## src/rtl/inst_cache_pkg.sv

```systemverilog
// Shared geometry and FSM encoding for the direct-mapped instruction cache.
// Latency: n/a (constants and helpers only).
// Backpressure: n/a.
package inst_cache_pkg;

   localparam int ADDR_W         = 32;
   localparam int DATA_W         = 32;
   localparam int LINES          = 16;
   localparam int WORDS_PER_LINE = 4;
   localparam int TAG_W          = 24;
   localparam int INDEX_W        = 4;
   localparam int OFFSET_W       = 2;

   // Refill FSM encoding; kept as plain constants so older fetch code can reuse it.
   localparam logic [1:0] ST_IDLE      = 2'd0;
   localparam logic [1:0] ST_REFILL    = 2'd1;
   localparam logic [1:0] ST_FILL_DONE = 2'd2;

   // Block-aligned byte address of a line: {tag, index, zero word/byte offset}.
   function automatic logic [ADDR_W-1:0] block_addr(input logic [TAG_W-1:0]   tag,
                                                    input logic [INDEX_W-1:0] index);
      return {tag, index, {(ADDR_W-TAG_W-INDEX_W){1'b0}}};
   endfunction

endpackage

```

## src/rtl/inst_cache_ram.sv

```systemverilog
// Data (16 lines x 4 words) and tag storage for the instruction cache.
// Latency: combinational read, write takes effect on the next rising edge.
// Backpressure: none; a single write port driven only by the refill path.
module icache_ram
   import inst_cache_pkg::*;
(
   input  logic                Clk,
   input  logic                wr_en_i,
   input  logic [INDEX_W-1:0]  wr_index_i,
   input  logic [OFFSET_W-1:0] wr_offset_i,
   input  logic [DATA_W-1:0]   wr_data_i,
   input  logic                tag_wr_i,
   input  logic [TAG_W-1:0]    wr_tag_i,
   input  logic [INDEX_W-1:0]  rd_index_i,
   input  logic [OFFSET_W-1:0] rd_offset_i,
   output logic [DATA_W-1:0]   rd_data_o,
   output logic [TAG_W-1:0]    rd_tag_o
);

   logic [DATA_W-1:0] data_q [LINES][WORDS_PER_LINE];
   logic [TAG_W-1:0]  tag_q  [LINES];

   // Refill writes: one data word per beat, tag alongside the final word of the line.
   always_ff @(posedge Clk) begin
      if (wr_en_i) begin
         data_q[wr_index_i][wr_offset_i] <= wr_data_i;
      end
      if (tag_wr_i) begin
         tag_q[wr_index_i] <= wr_tag_i;
      end
   end

   assign rd_data_o = data_q[rd_index_i][rd_offset_i];
   assign rd_tag_o  = tag_q[rd_index_i];

endmodule

```

## src/rtl/inst_cache.sv

```systemverilog
// Direct-mapped read-only instruction cache, 16 lines x 4 words, 4-beat refill.
// Latency: hit is combinational; a miss costs 1 cycle + 4 memValid beats + 1 settle cycle.
// Backpressure: fetch holds its PC while hit=0; refill advances only on memValid beats.
module inst_cache
   import inst_cache_pkg::*;
(
   input  logic              Clk,
   input  logic              Rst,
   input  logic [ADDR_W-1:0] pcIn,
   input  logic              flush,
   output logic [DATA_W-1:0] inst,
   output logic              hit,
   output logic              memReq,
   output logic [ADDR_W-1:0] memAddr,
   input  logic [DATA_W-1:0] memRdata,
   input  logic              memValid
);

   logic [1:0]          state_q, state_d;
   logic [OFFSET_W-1:0] beat_q, beat_d;
   logic [LINES-1:0]    valid_q, valid_d;
   logic [TAG_W-1:0]    miss_tag_q, miss_tag_d;
   logic [INDEX_W-1:0]  miss_idx_q, miss_idx_d;

   logic [TAG_W-1:0]    pc_tag;
   logic [INDEX_W-1:0]  pc_idx;
   logic [OFFSET_W-1:0] pc_off;
   logic [DATA_W-1:0]   rd_data;
   logic [TAG_W-1:0]    rd_tag;
   logic                line_match;
   logic                beat_wr;
   logic                unused_pc_bits;

   assign pc_tag = pcIn[ADDR_W-1 -: TAG_W];
   assign pc_idx = pcIn[ADDR_W-TAG_W-1 -: INDEX_W];
   assign pc_off = pcIn[ADDR_W-TAG_W-INDEX_W-1 -: OFFSET_W];
   // Byte offset within the word is meaningless for an aligned fetch.
   assign unused_pc_bits = ^pcIn[1:0];

   // A beat is accepted only while a refill is outstanding.
   assign beat_wr = (state_q == ST_REFILL) && memValid;

   icache_ram u_ram (
      .Clk         (Clk),
      .wr_en_i     (beat_wr),
      .wr_index_i  (miss_idx_q),
      .wr_offset_i (beat_q),
      .wr_data_i   (memRdata),
      .tag_wr_i    (beat_wr && (beat_q == OFFSET_W'(WORDS_PER_LINE-1))),
      .wr_tag_i    (miss_tag_q),
      .rd_index_i  (pc_idx),
      .rd_offset_i (pc_off),
      .rd_data_o   (rd_data),
      .rd_tag_o    (rd_tag)
   );

   // Raw array match, independent of FSM state and flush.
   assign line_match = valid_q[pc_idx] && (rd_tag == pc_tag);

   // Hits only in IDLE; a flush cycle reports a miss so fetch never consumes a line being invalidated.
   assign hit     = (state_q == ST_IDLE) && !flush && line_match;
   assign inst    = hit ? rd_data : '0;
   assign memReq  = (state_q == ST_REFILL);
   assign memAddr = block_addr(miss_tag_q, miss_idx_q);

   // Next-state: miss capture, beat counting, line validation and flush invalidation.
   always_comb begin
      state_d    = state_q;
      beat_d     = beat_q;
      valid_d    = valid_q;
      miss_tag_d = miss_tag_q;
      miss_idx_d = miss_idx_q;
      case (state_q)
         ST_IDLE: begin
            if (flush) begin
               valid_d = '0;
            end else if (!line_match) begin
               state_d    = ST_REFILL;
               beat_d     = '0;
               miss_tag_d = pc_tag;
               miss_idx_d = pc_idx;
            end
         end
         ST_REFILL: begin
            // Flush drops resident lines but the in-flight line is still validated below.
            if (flush) begin
               valid_d = '0;
            end
            if (memValid) begin
               beat_d = beat_q + OFFSET_W'(1);
               if (beat_q == OFFSET_W'(WORDS_PER_LINE-1)) begin
                  valid_d[miss_idx_q] = 1'b1;
                  state_d             = ST_FILL_DONE;
               end
            end
         end
         ST_FILL_DONE: begin
            state_d = ST_IDLE;
         end
         default: begin
            state_d = ST_IDLE;
         end
      endcase
   end

   // State registers; reset abandons any refill and leaves every line invalid.
   always_ff @(posedge Clk or posedge Rst) begin
      if (Rst) begin
         state_q    <= ST_IDLE;
         beat_q     <= '0;
         valid_q    <= '0;
         miss_tag_q <= '0;
         miss_idx_q <= '0;
      end else begin
         state_q    <= state_d;
         beat_q     <= beat_d;
         valid_q    <= valid_d;
         miss_tag_q <= miss_tag_d;
         miss_idx_q <= miss_idx_d;
      end
   end

endmodule

```

## config.mk

```make
export PLATFORM = ihp-sg13g2
export DESIGN_NAME = inst_cache
export DESIGN_NICKNAME = d
export VERILOG_FILES = /design/src/rtl/inst_cache_pkg.sv /design/src/rtl/inst_cache_ram.sv /design/src/rtl/inst_cache.sv
export SDC_FILE = /design/constraint.sdc
export NUM_CORES = 2
export LEC_CHECK = 0
export ABC_CLOCK_PERIOD_IN_PS = 4700
export BUFFER_PORTS_ARGS = -buffer_cell sg13g2_buf_2
export CAP_MARGIN = 20
export CORE_MARGIN = 20
export CORE_UTILIZATION = 60
export DETAILED_ROUTE_END_ITERATION = 10
export PLACE_DENSITY = 0.9
export REMOVE_ABC_BUFFERS = 1
export SYNTH_ARGS = -nofsm -noshare
export SYNTH_HDL_FRONTEND = slang
export SYNTH_HIERARCHICAL = 1
export SYNTH_SLANG_ARGS = --single-unit
```

## constraint.sdc

```tcl
create_clock -name Clk -period 4.7 [get_ports Clk]
set_clock_uncertainty 0.15 [all_clocks]
set_input_delay 0.94 -clock Clk [delete_from_list [all_inputs] [get_ports Clk]]
set_output_delay 0.94 -clock Clk [all_outputs]
set_load 0.01 [all_outputs]
```

# --- Word-level counts from Yosys, hierarchy flattened ---
# Memories as Yosys holds them, arrays and structs flattened.
# Index checks and enable logic that the tools add are counted.
totals:
  register_bits: 48
  mem_count: 2
  mem_bits_rw: 2432
mem_list:
  columns: ["name", "depth", "word_bits", "read_ports", "rd_clocked_by_memory_dff", "wr", "line_no", "text"]
  rows:
  - ["u_ram.data_q", 16, 128, 1, 0, 1, "inst_cache_ram.sv:20", "logic [DATA_W-1:0] data_q [LINES][WORDS_PER_LINE];"]
  - ["u_ram.tag_q", 16, 24, 1, 0, 1, "inst_cache_ram.sv:21", "logic [TAG_W-1:0] tag_q [LINES];"]
classes:
  n_mux: 28
  eq_ne: 7
  n_lt_le_gt_ge: 6
  n_reduce_logical: 13
  add_sub_neg: 1
  bitwise: 5
op_table:
  columns: ["operator", "count"]
  rows:
  - ["$mux W128", 1]
  - ["$mux W32", 4]
  - ["$bmux W32 S2", 1]
  - ["$demux W32 S2", 1]
  - ["$mux W16", 4]
  - ["$pmux W16 S2", 1]
  - ["$eq A24 B24 Y1", 1]
  - ["$or A16 B16 Y16", 1]
  - ["$mux W2", 7]
  - ["$lt A4 B5 Y1 const B", 2]
  - ["$pmux W2 S2", 2]
  - ["$reduce_and A4 Y1", 2]
  - ["$logic_and A1 B1 Y1", 7]
  - ["$ge A3 B3 Y1 const B", 2]
  - ["$not A2 Y3", 2]
  - ["$mux W1", 5]
  - ["$bmux W1 S4", 1]
  - ["$demux W1 S4", 1]
  - ["$ge A4 B1 Y1 const B", 1]
  - ["$ne A2 B1 Y1 const B", 2]
  - ["$ne A2 B2 Y1 const B", 2]
  - ["$lt A3 B1 Y1 const B", 1]
  - ["$reduce_and A3 Y1", 1]
  - ["$add A2 B1 Y2 const B", 1]
  - ["other kinds (6)", 7]

# --- Depth between registers and ports, before layout ---
depth:
  ltp_word: 8
  ltp_mapped: 17
  ltp_nobuf: 10

# --- Hierarchy ---
# The synthesis kept the hierarchy.
by_module_without_submodules:
  columns: ["module", "cells_per_inst", "area_each_um2", "instances", "seq_area_each_um2"]
  rows:
  - ["icache_ram", 6864, 207395.1, 1, 119140.8]
  - ["inst_cache", 223, 4541.4, 1, 2351.5]

# --- Worst setup path before layout ---
# OpenSTA, ideal clock, no wires.
synth_timing:
  path_kind: "input to output"
  startpoint: "input port pcIn[6]"
  endpoint: "output port inst[22]"
  t_required_ns: 3.610
  cell_stages: 15
  t_arrival_ns: 2.846
  setup_slack_ns: 0.764
  cell_sequence: "buf_8 buf_8 buf_8 buf_8 buf_8 mux4_1 mux4_1 xnor2_1 nand4_1 nor4_1 nand4_1 nor2b_1 buf_4 buf_8 and2_1"
synth_between:
  elab_chain_cells: 5
synth_lines:
  columns: ["item", "line_no", "text"]
  rows:
  - ["start: declaration", "inst_cache.sv:9", "input logic [ADDR_W-1:0] pcIn,"]
  - ["$mem_v2 Z16 W24", null, null]
  - ["named net rd_tag[5]", "inst_cache.sv:29", "logic [TAG_W-1:0] rd_tag;"]
  - ["$eq A24 B24 Y1", "inst_cache.sv:58", "assign line_match = valid_q[pc_idx] && (rd_tag == pc_tag);"]
  - ["$logic_and A1 B1 Y1", "inst_cache.sv:58", null]
  - ["$logic_and A1 B1 Y1", "inst_cache.sv:61", "assign hit = (state_q == ST_IDLE) && !flush && line_match;"]
  - ["named net hit", "inst_cache.sv:12", "output logic hit,"]
  - ["$mux W32", "inst_cache.sv:62", "assign inst = hit ? rd_data : '0;"]
  - ["end: declaration", "inst_cache.sv:11", "output logic [DATA_W-1:0] inst,"]
# The timed path passes the listed nets, and every way through them passes these cells. The select of a mux whose other input is x is not followed.

# --- Worst setup path in the final report ---
layout_timing:
  startpoint: "input port pcIn[4]"
  endpoint: "output port inst[13]"
layout_between:
  elab_chain_cells: 5
layout_lines:
  columns: ["item", "line_no", "text"]
  rows:
  - ["$mem_v2 Z16 W128", null, null]
  - ["$bmux W32 S2", "inst_cache_ram.sv:33", "assign rd_data_o = data_q[rd_index_i][rd_offset_i];"]
  - ["$mux W32 (not written as such) (2 in a row)", "inst_cache_ram.sv:33", null]
  - ["named net rd_data[13]", "inst_cache.sv:28", "logic [DATA_W-1:0] rd_data;"]
  - ["$mux W32", "inst_cache.sv:62", null]
# The timed path passes the listed nets, and every way through them passes these cells. The select of a mux whose other input is x is not followed.

==> results.md <==
* Cell internal pwr at 57700 uW
* Vias in the first global route at 76000
* Die Area at 0.402 mm2
* Synth top area share at 57.3%
* Final wirelength at 519000 um
* CP Capture Type: primary output
* Metal4 wire length at 49100 um
* Max_cap viols at 0
* Mapped cell area at 0.212 mm2
* Sequential-to-total area share from yosys stat at 57.3%
* Antenna diode count at 0
* Worst-Margin Slew at 1.13 ns
* Sw frac at 20.0%
* NetSw at 14400 uW
* Worst-path clk slew at 0.03 ns
* Clock Power Share at 26.6%
* Hold Fails Final Rpt at 0
* Final Net Count at 10400
* Sinks on Clock Net at 2480
* Part of the cycle the worst path needs at 98.1%
* DR WL Metal3 at 206000 um
* End-of-flow core utilization at 70.4%
* Iter 0 DRT Violations at 7094
* Cts bufs inserted at 391
* First-pass GRT wire length at 694000 um
* Die H at 634 um
* Max-slew violations at 0
* Hold-fix buffers, CTS at 0
* Initial Utilization at 60.5%
* Worst hold path type: reg -> reg
* Crit path kind: in -> out
* Die width at 634 um
* IO Count at 134
* Routability congestion estimate at 0.488
* Sequential share of power at 58.7%
* Min Tclk post-route at 4.61 ns
* Relative slew slack at 54.9%
* Tapcells at 0
* Final-report setup violation count at 0
* RSZ-0062 raised after global routing: true
* Peak VDD IR at 4.44 mV
* Post-synth top area cell: dfrbpq_1
* Worst-path fanout max at 8
* Warnings, synthesis at 4
* Per-cell routed wire length at 50.1 um
* Global route overflow at 0
* Failing checks: fanout limit
* Gr usage total at 15.0%
* WL Metal2 at 262000 um
* Via count at 76400
* PD cells at 293 mW/mm2
* Critical Path RT at 3.61 ns
* Placed insts at 9943
* Static leakage at 8.64 uW
* Largest net degree at the start of global routing at 17
* Outcome: finished with violations
* Rows at 156
* Max-fanout violation count at 1
* Fin cells at 10400
* Share of layout cells above drive strength 1 at 8.04%
* Mean Syn Cell Area at 29.9 um2
* Area Overhead vs Synth at 16.4%
* Maximum clock insertion buffer count at 4
* CTS tree: built
* Initial antenna violation count at 3
* Drt first pass iters at 5
* Post-route ant nets at 0
* DRC errors left at 0
* H-Tree Level Count at 6
* Post-synthesis cell count at 7087
* Power share of the combinational group at 14.6%
* Synth cell types at 35
* Worst EP arrival at 3.52 ns
* Max Clk Rate at 0.217 GHz
* Core area at 0.350 mm2
* Count of input and output buffers at 127
* Synthesized flop and latch total at 2480
* DP HPWL at 320000 um
* Crit start category: input pin
* Clock Latency Late Sink at 0.47 ns
* CTS Root Cell: buf_16
* Vias per cell at 7.37
* Dominant cells by area after synthesis: dfrbpq_1 57%, mux2_1 22%, mux4_1 13%
==> layer usage <==
metal	part of all wire, %	GRT usage, %
Metal5	0.25	0.0680
Metal4	9.5	1.79
Metal3	40	22.2
Metal2	51	37.7
==> Yosys cell counts <==
cell / n
buf_4: 179
and2_1: 47
buf_1: 315
xnor2_1: 17
dfrbpq_1: 2480
a221oi_1: 20
nor4_1: 6
a21o_1: 3
buf_2: 66
and3_1: 2
or2_1: 7
mux2_1: 2515
tielo: 1
inv_2: 2
nand3b_1: 3
nor2b_2: 5
inv_1: 7
nor3_1: 1
xor2_1: 8
a21oi_1: 31
buf_8: 281
o21ai_1: 62
nand3_1: 25
mux4_1: 716
a22oi_1: 47
nor2_2: 25
buf_16: 10
nand2_1: 65
nand2_2: 11
nand2b_1: 28
nor2b_1: 19
nor2_1: 69
tiehi: 1
or4_1: 1
nand4_1: 12
==> path summary, 6_finish.rpt <==
path | slack, ns | from | to | cells after the start
worst max-delay path | 0.09 | pcIn[4] | inst[13] | 15
worst min-delay path | 0.15 | valid_q[2] | valid_q[2] | 2
worst max register to register | 1.48 | state_q[1] | u_ram/data_q[10][53] | 10
worst min register to register | 0.15 | valid_q[2] | valid_q[2] | 2
max in group asynchronous | 2.92 | Rst | valid_q[3] | 5
min in group asynchronous | 0.64 | Rst | miss_tag_q[11] | 2
==> layout make-up <==
type                            instances  area, um2
Inverter                                9       52.6
Clock buffer                          401      18200
Multi-Input combinational cell       3745      77900
Sequential cell                      2480     121000
Fill cell                           12300     103000
Timing Repair Buffer                 1284      11400
Tie cell                             2436      17700
==> metrics by stage <==
step	instance area, um2	TNS [ns]	hold slack [ns]	power, uW	setup WS [ns]
6_report	247000	0	0.147	72200	0.0915
5_1_grt	247000	-0.480	0.161	73500	-0.0641
4_1_cts	246000	0	0.139	70700	0.00235
3_5_place_dp	228000	-6.61	0.132	51600	-0.488
3_3_place_gp	228000	-5.87	0.122	50800	-0.355
2_1_floorplan	217000	0	0.112	48000	0.555
==> flip-flops by register name (all words and copies together) (netlist names) <==
signal,count
u_ram/data_q,2048
miss_idx_q,4
state_q,2
valid_q,16
beat_q,2
u_ram/tag_q,384
miss_tag_q,24
==> power by group through the flow <==
stage / Sequential, uW / Combinational (uW) / Clock (uW)
after floorplan: 41000 / 7030 / 0
after global placement: 41500 / 9260 / 0
after detailed placement: 42000 / 9610 / 0
after CTS: 42000 / 10000 / 18800
after global routing: 42700 / 11100 / 19800
final: 42400 / 10600 / 19200
==> layout by cell type (no fill, tap or decap), types with 2 or more instances in the layout <==
cell type | netlist | layout
inv_2 | 2 | 2
and2_1 | 47 | 44
mux2_1 | 2515 | 2515
nor2b_2 | 5 | 6
a221oi_1 | 20 | 20
tiehi | 1 | 2432
xnor2_1 | 17 | 17
nand2_2 | 11 | 11
buf_4 | 179 | 42
a21oi_1 | 31 | 30
a22oi_1 | 47 | 47
nor4_1 | 6 | 4
or2_1 | 7 | 7
nor2_1 | 69 | 68
inv_1 | 7 | 7
buf_2 | 66 | 279
buf_1 | 315 | 903
xor2_1 | 8 | 8
nand3b_1 | 3 | 3
nand4_1 | 12 | 12
nor4_2 | 0 | 2
a21o_1 | 3 | 3
tielo | 1 | 4
nand2b_1 | 28 | 28
dfrbpq_1 | 2480 | 2480
o21ai_1 | 62 | 62
and2_2 | 0 | 3
mux4_1 | 716 | 716
and3_1 | 2 | 2
buf_16 | 10 | 414
nand3_1 | 25 | 25
nand2_1 | 65 | 65
buf_8 | 281 | 47
nor2b_1 | 19 | 18
nor2_2 | 25 | 26
==> cells by family (layout without fill, tap and decap cells) <==
| logic type | after synthesis | count (layout) | share of synthesized area (%) |
|---|---|---|---|
| other cells | 2 | 2436 | 0.00685 |
| mux | 3231 | 3231 | 34.4 |
| buf+inv | 860 | 1694 | 5.95 |
| xor+xnor | 25 | 25 | 0.171 |
| compound gates | 163 | 163 | 0.794 |
| flops | 2480 | 2480 | 57.3 |
| simple gates | 326 | 326 | 1.35 |
==> critical path: stages <==
cell and delay, ns:
buf_16 0.06, buf_4 0.17, buf_2 0.23, buf_1 0.28, buf_1 0.29, buf_1 0.33
buf_1 0.28, mux4_1 0.16, mux2_1 0.13, nor2_1 0.04, a21oi_1 0.18, nand2_1 0.10
o21ai_1 0.07, and2_1 0.12, buf_2 0.08
==> what timing repair did <==
item	in CTS	in global routing
resized for setup	41	28
endpoints found under the setup margin	33	31
setup buffers	7	7
pin swaps	11	9
No activity file was read; power rests on OpenSTA's default activity.
